--- src/rtl/timer_setter.sv ---
// timer_setter: BCD mm:ss preset editor with load/run control and display scan.
// Ports: clk, rst_n (async low), btn_next/btn_inc/btn_start pulses,
//   btn_dec (only with TIMER_SETTER_DEC_EN), timer_zero in;
//   preset_us/ds/um/dm, load, running, edit_digit, seletor out.
// Build option: define TIMER_SETTER_DEC_EN to add btn_dec and the decrement path.
module timer_setter #(
  parameter int SCAN_DIV = 50000
) (
  input  logic       clk,
  input  logic       rst_n,
  input  logic       btn_next,
  input  logic       btn_inc,
`ifdef TIMER_SETTER_DEC_EN
  input  logic       btn_dec,
`endif
  input  logic       btn_start,
  input  logic       timer_zero,
  output logic [3:0] preset_us,
  output logic [3:0] preset_ds,
  output logic [3:0] preset_um,
  output logic [3:0] preset_dm,
  output logic       load,
  output logic       running,
  output logic [1:0] edit_digit,
  output logic [1:0] seletor
);

  localparam int CW = (SCAN_DIV > 1) ? $clog2(SCAN_DIV) : 1;
  localparam logic [CW-1:0] SCAN_LAST = CW'(SCAN_DIV - 1);

  typedef enum logic [1:0] {
    S_EDIT,
    S_LOAD,
    S_RUN
  } state_t;

  state_t          r_state;
  logic [3:0][3:0] r_dig;
  logic [1:0]      r_edit;
  logic            r_load;
  logic            r_run;
  logic [1:0]      r_sel;
  logic [CW-1:0]   r_cnt;

  logic       w_any_set;
  logic [3:0] w_cur;
  logic [3:0] w_lim;
  logic [3:0] w_inc_val;
  logic       w_edit_en;
  logic [3:0] w_new;

  assign w_any_set = |r_dig;
  assign w_cur     = r_dig[r_edit];
  // Tens digits (DS, DM) sit at odd indices and count 0..5.
  assign w_lim     = r_edit[0] ? 4'd5 : 4'd9;
  assign w_inc_val = (w_cur >= w_lim) ? 4'd0 : w_cur + 4'd1;

`ifdef TIMER_SETTER_DEC_EN
  logic [3:0] w_dec_val;
  assign w_dec_val = (w_cur == 4'd0) ? w_lim : w_cur - 4'd1;

  // Simultaneous inc and dec cancel out.
  always_comb begin
    w_edit_en = btn_inc ^ btn_dec;
    w_new     = btn_inc ? w_inc_val : w_dec_val;
  end
`else
  always_comb begin
    w_edit_en = btn_inc;
    w_new     = w_inc_val;
  end
`endif

  always_ff @(posedge clk or negedge rst_n) begin
    if (!rst_n) begin
      r_state <= S_EDIT;
      r_dig   <= '0;
      r_edit  <= 2'd0;
      r_load  <= 1'b0;
      r_run   <= 1'b0;
    end else begin
      unique case (r_state)
        S_EDIT: begin
          if (btn_start) begin
            if (w_any_set) begin
              r_state <= S_LOAD;
              r_load  <= 1'b1;
            end
          end else begin
            if (w_edit_en) r_dig[r_edit] <= w_new;
            if (btn_next)  r_edit <= r_edit + 2'd1;
          end
        end
        S_LOAD: begin
          r_state <= S_RUN;
          r_load  <= 1'b0;
          r_run   <= 1'b1;
        end
        S_RUN: begin
          if (btn_start || timer_zero) begin
            r_state <= S_EDIT;
            r_run   <= 1'b0;
            r_edit  <= 2'd0;
          end
        end
        default: begin
          r_state <= S_EDIT;
          r_load  <= 1'b0;
          r_run   <= 1'b0;
        end
      endcase
    end
  end

  always_ff @(posedge clk or negedge rst_n) begin
    if (!rst_n) begin
      r_cnt <= '0;
      r_sel <= 2'd0;
    end else if (r_cnt == SCAN_LAST) begin
      r_cnt <= '0;
      r_sel <= r_sel + 2'd1;
    end else begin
      r_cnt <= r_cnt + 1'b1;
    end
  end

  assign preset_us  = r_dig[0];
  assign preset_ds  = r_dig[1];
  assign preset_um  = r_dig[2];
  assign preset_dm  = r_dig[3];
  assign load       = r_load;
  assign running    = r_run;
  assign edit_digit = r_edit;
  assign seletor    = r_sel;

endmodule

--- config.mk ---
export PLATFORM = asap7
export DESIGN_NAME = timer_setter
export DESIGN_NICKNAME = d
export VERILOG_FILES = /design/src/rtl/timer_setter.sv
export SDC_FILE = /design/constraint.sdc
export NUM_CORES = 1
export LEC_CHECK = 0
export ABC_AREA = 0
export BUFFER_PORTS_ARGS = -buffer_cell BUFx3_ASAP7_75t_R
export CORE_ASPECT_RATIO = 0.6
export CORE_MARGIN = 1.5
export CORE_UTILIZATION = 45
export CORNER = TC
export DETAILED_ROUTE_END_ITERATION = 7
export HOLD_SLACK_MARGIN = 3.0
export PLACE_DENSITY = 0.64
export SETUP_SLACK_MARGIN = 20.0
export SKIP_CTS_REPAIR_TIMING = 1
export SLEW_MARGIN = 20
export SYNTH_ARGS = -nofsm -noshare
export SYNTH_HDL_FRONTEND = slang
export SYNTH_SLANG_ARGS = --single-unit
--- constraint.sdc ---
# times in ps, capacitances in fF
create_clock -name clk -period 570 [get_ports clk]
set_input_delay 28.5 -clock clk [delete_from_list [all_inputs] [get_ports clk]]
set_output_delay 28.5 -clock clk [all_outputs]
set_load 0.5 [all_outputs]
After elaboration in Yosys (flattened, before gate mapping)
Cells that the tools add are included.
{ "word_totals": {"ff_bits": 40, "n_memories": 0, "out_inout_bits": 22, "mem_bits_rw": 0, "in_bits": 6, "wordCells": 58, "rom_bits": 0, "latch_bits": 0} }
{ "op_classes": {"mul": 0, "n_eq_ne": 8, "n_reduce_logical": 10, "n_addsub": 4, "div": 0, "shift": 0, "n_mux": 20, "order_cmp": 3, "bitwise_logic": 3} }
{ "op_table": {"columns": ["cell", "n"], "rows": [
  ["$add A16 B1 Y16 const B", 1],
  ["$bwmux W16", 1],
  ["$eq A16 B16 Y1 const B", 1],
  ["$mux W16", 1],
  ["$mux W4", 4],
  ["$reduce_or A16 Y1", 1],
  ["$mux W2", 5],
  ["$ne A2 B2 Y1 const B", 5],
  ["$reduce_and A3 Y1", 3],
  ["$bmux W4 S2", 1],
  ["$demux W4 S2", 1],
  ["$pmux W2 S3", 1],
  ["$add A2 B1 Y2 const B", 2],
  ["$add A4 B1 Y4 const B", 1],
  ["$ge A4 B4 Y1", 1],
  ["$pmux W2 S2", 1],
  ["$reduce_and A4 Y1", 1],
  ["$lt A2 B3 Y1 const B", 1],
  ["$mux W1", 3],
  ["$not A1 Y1", 3],
  ["$pmux W1 S3", 1],
  ["$eq A2 B1 Y1 const B", 1],
  ["$eq A2 B2 Y1 const B", 1],
  ["$ge A2 B1 Y1 const B", 1],
  ["other kinds (6)", 6]
]} }

Logic depth before layout (Yosys ltp)
Gate-level depths: netlist of the first run.
{ "logic_depth": {"depth_word": 5, "mapped_depth": 7, "ltp_nobuf": 5} }

Worst setup path after synthesis of the first run
Ideal clock, no wire load.
{ "synth_path": {"path_type": "register to register", "start": "register r_cnt[0]", "end": "register r_cnt[14]", "t_arrival_ps": 291.1, "path_buffers": 1, "required_ps": 551.3, "synth_period_minus_slack_ps": 309.8, "slack_ps": 260.2, "setup_time_ps": 18.7, "stages_incl_launch_ff": 7, "cell_sequence": "DFFASRHQNx1 -> OR4x2 -> OR4x1 -> BUFx6f -> OR4x1 -> XOR2x2 -> AND2x2"} }
{ "synth_between": {"elab_chain_len": 2, "elab_cells_between_ends": 3, "classes_between": "1 x add/sub; 1 x eq/ne; 1 x mux"} }
{ "synth_lines": {"columns": ["item", "line_no", "rtl"], "rows": [
  ["start: declaration", "43", "logic [CW-1:0] r_cnt;"],
  ["start signal: assignment", "123", "r_cnt <= r_cnt + 1'b1;"],
  ["$add A16 B1 Y16 / $eq A16 B16 Y1 (equally long branches)", "123, 119", null],
  ["$mux W16 (*)", "119", "end else if (r_cnt == SCAN_LAST) begin"]
]} }
Mark *: on every way between the ends. The rest lies on a longest branch, timed or not.
A chain may end at the register's enable or synchronous reset.

Worst setup path in the final report of the first run
{ "layout_path": {"start": "register r_edit[0], in the netlist edit_digit[0]", "end": "register r_dig (netlist bit preset_ds[2])"} }
{ "layout_between": {"elab_chain_len": 5, "elab_cells_between_ends": 12, "classes_between": "1 x add/sub; 3 x order compare; 7 x mux; 1 x reduce/logical"} }
{ "layout_lines": {"columns": ["item", "line_no", "rtl"], "rows": [
  ["start: declaration", "39", "logic [1:0] r_edit;"],
  ["start signal: assignment", "91", "if (btn_next) r_edit <= r_edit + 2'd1;"],
  ["$bmux W4 S2, or another cell as far along", "53", "assign w_cur = r_dig[r_edit];"],
  ["$mux W4 (implied by the code) / $logic_and A1 B1 Y1 (equally long branches)", "53, 90", null],
  ["$add A4 B1 Y4, or another cell as far along", "56", "assign w_inc_val = (w_cur >= w_lim) ? 4'd0 : w_cur + 4'd1;"],
  ["$mux W4 / $demux W4 S2 (equally long branches)", "56, 90", null],
  ["$bwmux W16 (*)", "90", "if (w_edit_en) r_dig[r_edit] <= w_new;"],
  ["end signal: indexed assignment", "90", null],
  ["end: declaration", "38", "logic [3:0][3:0] r_dig;"]
]} }
Mark *: on every way between the ends. The rest lies on a longest branch, timed or not. The select of a mux whose other input is x is not followed.

==> impl_metrics.ini, run 1 <==
[status]
status = finished clean

[routing]
avgRoutedWirePerCell_um = 1.90
via_per_inst = 6.76
drtPass1Iterations = 2
m2_length_um = 306
wl_m3_um = 273
wirelength_um = 660
drtAntennaViolNets = 0
vias = 2345
drc_errors = 0
wl_m4_um = 61
first_iter_violations = 73

[yosys]
netlist.area_leader.share = 0.443
synth_ff_type = DFFASRHQNx1
netlist_area_um2 = 34.2
synthArstFlopShare = 1.00
synth.yosys.seq_area_share = 0.443
synth_warnings = 1
synth_cell_type_count = 28
synth_top_cell_by_area = DFFASRHQNx1
ys_ff_latch = 40
syn_inst = 234
syn_avg_cell_area_um2 = 0.146
synth_area_leaders = DFFASRHQNx1 (44%), AO211x2 (4.8%), AND2x2 (4.3%)

[grt]
grt_max_degree = 41
gr-usage-all-layers = 0.0593
grt_first_pass_wirelength_um = 1070
grt-ovfl-total = 0
grt_pass1_vias = 2110

[worst_setup_path]
worst-setup-path-type = register to register
worstPathRequired_ps = 612
r2r_cells = 5
r2r_setup_slack_ps = 205
worst_path_max_delay_cell = DFFASRHQNx1
path_buf_inv = 1
critPathLaunch = edit_digit[0]
setup.worst_path.end = preset_ds[2]
critPathLaunchType = register
cp_max_fo = 20
crit_family = flip-flops
path_cells = INVx2, AO211x2, AND2x2, AND4x1, OA31x2
crit_arrival_ps = 407
worstReg2RegStart = edit_digit[0]
cp-end-kind = register
critPathMaxStageDelay_ps = 120
path_depth = 5
r2r-end = preset_ds[2]

[floorplan]
rows = 24
start_util = 0.471
dieArea_um2 = 139
die_w_um = 14.3
core_area_um2 = 72.8
die-height_um = 9.76
pin_count = 28

[clock_tree]
clkTransAtPathRegs_ps = 22
clockRootBuffer = BUFx4
cts_buffers = 5
cts_max_level = 2
cts_buffer_depth = 2
clk_latency_ps = 57
cts_sinks = 40
cts_tree = done

[layout]
fin_area_um2 = 39.8
fin_cells = 347
fin_nets = 305
final_cell_mix = DFFASRHQNx1 (40), TIEHIx1 (40), INVx1 (34), BUFx3 (27), AND2x2 (17)
multiInputGateArea_um2 = 16.6
diodes = 0
syn_to_final_growth_pct = 16.3
regArea_um2 = 15.2
fillers = 386
layout-drive-gt1-share = 0.348

[sta]
post-route-min-period_ps = 365
slew_violations = 0
finalHoldViolCount = 0
max_freq_mhz = 2740
tns_ps = 0
worst_slew_pin_slew_ps = 153
finalSetupViolCount = 0
fin_crit_sh = 0.640
slew_headroom = 0.522
rsz0062_at_grt = no
fin_skew_ps = 3.97

[pwr]
intPower_mw = 0.221
swShare = 0.395
comb_power_share = 0.515
power-per-cell-area_nw_per_um2 = 9160
peakVddDrop_uv = 4660
p_seq_frac = 0.346
p_leak_nw = 27.0
design_power_total_mw = 0.365
switching_power_mw = 0.144
pwr-share-clk = 0.139

[place]
port-buffer-count = 27
dp_cells = 337
gp_congestion = 0.532
place_hpwl_um = 501
dpl_cell_area_um2 = 38.8

[flow_run]
maxCapViolations = 0

[min_path]
hp-class = primary input to register
flip-flops by register name (all words and copies together), names as in the netlist:
name and count:
preset_us 4, r_cnt 16, load 1, running 1, preset_ds 4, seletor 2
r_state 2, edit_digit 2, preset_dm 4, preset_um 4
power groups by stage:
stage,clock [mW],sequential [mW],combinational (mW)
after floorplan,0,0.112,0.161
after global placement,0,0.128,0.187
after detailed placement,0,0.128,0.188
after CTS,0.0520,0.126,0.189
after global routing,0.0541,0.128,0.198
final,0.0506,0.126,0.188
through the flow:
step | utilization | setup slack [ps] | hold WS (ps)
3_5_place_dp | 0.534 | 212 | 50.1
5_1_grt | 0.547 | 194 | 7.78
2_1_floorplan | - | 260 | 7.34
6_report | 0.547 | 205 | 9.66
3_3_place_gp | 0.534 | 217 | 51.2
4_1_cts | 0.544 | 211 | -14.1
how the worst min path moves through the flow:
stage	from	end	cells past startpoint
after floorplan	rst_n	edit_digit[0]	0
after global placement	rst_n	seletor[0]	1
after detailed placement	rst_n	seletor[0]	1
after CTS	rst_n	seletor[0]	1
after global routing	btn_next	edit_digit[0]	3
final	btn_next	edit_digit[0]	3
layer usage:
| layer | vias to the layer above | share of wire | GRT usage |
|---|---|---|---|
| M1 | 882 | - | - |
| M2 | 1302 | 0.46 | 0.161 |
| M3 | 138 | 0.41 | 0.0931 |
| M4 | 23 | 0.092 | 0.0226 |
| M5 | 0 | 0.026 | 0.0156 |
| M6 | 0 | 0 | 0 |
| M7 | - | 0 | 0 |
worst register-to-register path: cells and delay by family, from the launching register on:
| kind | cells | stage delay (ps) |
|---|---|---|
| AOI/OAI and AO/OA | 2 | 84 |
| buffers and inverters | 1 | 75 |
| DFF | 1 | 120 |
| and+or+nand+nor | 2 | 72 |
Yosys cell counts, types with 7 or more instances:
| library cell | instances |
|---|---|
| INVx1 | 34 |
| BUFx2 | 10 |
| OR3x1 | 12 |
| AND3x1 | 7 |
| AND2x2 | 17 |
| DFFASRHQNx1 | 40 |
| OA21x2 | 10 |
| AO21x1 | 16 |
| AO211x2 | 7 |
| NAND2x1 | 15 |
| NOR2x1 | 10 |
| OA211x2 | 8 |
layout make-up:
cell class / instances / share of cell area
multi-input cells: 146 / 0.416
flip-flops and latches: 40 / 0.381
repair buffers: 30 / 0.0648
tie cells: 40 / 0.0439
inverters: 36 / 0.0402
well taps: 48 / 0.0351
clock buffers: 7 / 0.0198
cell families (layout without fill, tap and decap cells):
logic type,Yosys count,after routing,share of synthesized area
flip-flops,40,40,0.443
XOR/XNOR,10,10,0.0468
other,1,40,0.00128
AND/OR/NAND/NOR,80,80,0.216
AO/OA/AOI/OAI,56,56,0.221
buffers and inverters,47,73,0.0724
No activity file was read; power rests on OpenSTA's default activity.
==> run 2: changes to the inputs <==
- clock period: 570 -> 360 ps (I/O delays scaled with it)
==> run 2 against run 1 <==
First-iteration DRC count decreased by 23%. Sequential cell count unchanged. Wire length is 2.3% higher. Register-to-register slack worse by 170 ps. Combinational power grew 69%. Setup slack worse by 170 ps. Total power is 56% higher. Sequential power increased by 49%. Clock power up 25%. Critical path type unchanged. Cell area up 0.18%. Clock-buffer cell count down 2. Critical path depth is the same.
==> impl_metrics.ini, run 2 (synthesized netlist as in run 1, its figures left out) <==
[status]
status = finished clean

[routing]
via_per_inst = 6.76
wirelength_um = 675
avgRoutedWirePerCell_um = 1.93
drc_errors = 0
drtAntennaViolNets = 0
vias = 2358
drtPass1Iterations = 2
first_iter_violations = 56

[worst_setup_path]
worst-setup-path-type = register to register
cp_max_fo = 6
critPathMaxStageDelay_ps = 79
path_buf_inv = 0
worstPathRequired_ps = 401
crit_family = simple AND/OR/NAND/NOR gates
path_cells = OR4x2, OR4x1, OR4x1, XOR2x2, AND2x2
worst_path_max_delay_cell = DFFASRHQNx1
cp-end-kind = register
path_common_cell = OR4x1
critPathLaunchType = register
crit_arrival_ps = 365

[layout]
layout-drive-gt1-share = 0.352
multiInputGateArea_um2 = 16.6
largest_reg_flops = 16
syn_to_final_growth_pct = 16.6
regArea_um2 = 15.2
final_cell_mix = DFFASRHQNx1 (40), TIEHIx1 (40), INVx1 (34), BUFx3 (31), AND2x2 (17)
fillers = 414
top_register = r_cnt
diodes = 0
fin_nets = 309

[clock_tree]
cts_buffer_depth = 2
cts_max_level = 2
cts_tree = done
clk_latency_ps = 56
clkTransAtPathRegs_ps = 21
clockRootBuffer = BUFx4
cts_buffers = 5
cts_sinks = 40

[pwr]
p_seq_frac = 0.330
switching_power_mw = 0.228
power-per-cell-area_nw_per_um2 = 14200
p_leak_nw = 27.1
peakVddDrop_uv = 7580
pwr-share-clk = 0.111
comb_power_share = 0.559
intPower_mw = 0.340
swShare = 0.402

[sta]
tns_ps = 0
fin_crit_sh = 0.899
post-route-min-period_ps = 324
max_freq_mhz = 3090
worst_slew_pin_slew_ps = 177
hold_slack_ps = 8.06
rsz0062_at_grt = no
slew_headroom = 0.447
slew_violations = 0
finalSetupViolCount = 0
fin_skew_ps = 3.73
finalHoldViolCount = 0

[grt]
grt_max_degree = 41
grt_pass1_vias = 2090
globalRoutem2Util = 0.160
grt.busiest_layer = M2
grt-ovfl-total = 0
grt_use_m4 = 0.0240
grt_first_pass_wirelength_um = 1080
gr-usage-all-layers = 0.0604
globalRoutem3Util = 0.0946

[floorplan]
die_w_um = 14.3
core_area_um2 = 72.8
pin_count = 28
rows = 24
dieArea_um2 = 139
die-height_um = 9.76
start_util = 0.471

[place]
place_hpwl_um = 518
gp_congestion = 0.539
port-buffer-count = 27

[flow_run]
maxCapViolations = 0

[min_path]
hp-class = primary input to register
-- run 2: area by class of cell --
cell class,instances,share of cell area
multi-input cells,146,0.415
flip-flops and latches,40,0.380
repair buffers,34,0.0734
tie cells,40,0.0438
inverters,36,0.0402
well taps,48,0.0351
clock buffers,5,0.0128
-- run 2: power groups by stage --
stage	Sequential, mW	Combinational [mW]	Clock [mW]
floorplan	0.177	0.256	0
global placement	0.189	0.316	0
detailed placement	0.190	0.317	0
CTS	0.186	0.318	0.0648
global route	0.190	0.334	0.0692
finish	0.188	0.318	0.0633
-- run 2: layer usage --
layer,share of wire,up-vias,wire (um)
M1,-,888,-
M2,0.47,1316,317
M3,0.40,123,273
M4,0.086,29,58
M5,0.036,2,24
M6,0,0,0
M7,0,-,0
-- run 2: path summary, 6_finish.rpt --
check | startpoint | to | slack [ps] | cells past startpoint
worst min-delay path | timer_zero | r_state[1] | 8 | 4
min in group asynchronous | rst_n | seletor[0] | 19 | 3
worst max register to register | r_cnt[0] | r_cnt[14] | 36 | 5
worst max-delay path | r_cnt[0] | r_cnt[14] | 36 | 5
worst min register to register | load | load | 57 | 1
max in group asynchronous | rst_n | r_cnt[11] | 300 | 3
-- run 2: worst min-delay path: cells and delay by family --
family                 cells  cell delay [ps]
AOI/OAI and AO/OA          1               17
and+or+nand+nor            2               31
buffers and inverters      1               12
-- run 2: through the flow --
stage / instance area, um^2 / utilization / std cells / power [mW] / worst slack [ps]
finish: 39.9 / 0.548 / 349 / 0.569 / 36.4
floorplan: 36.0 / - / 273 / 0.433 / 50.2
global placement: 39.2 / 0.538 / 341 / 0.505 / 44.7
detailed placement: 39.2 / 0.538 / 341 / 0.507 / 41.4
CTS: 39.7 / 0.545 / 346 / 0.569 / 38.2
global route: 39.9 / 0.548 / 349 / 0.593 / 29.9
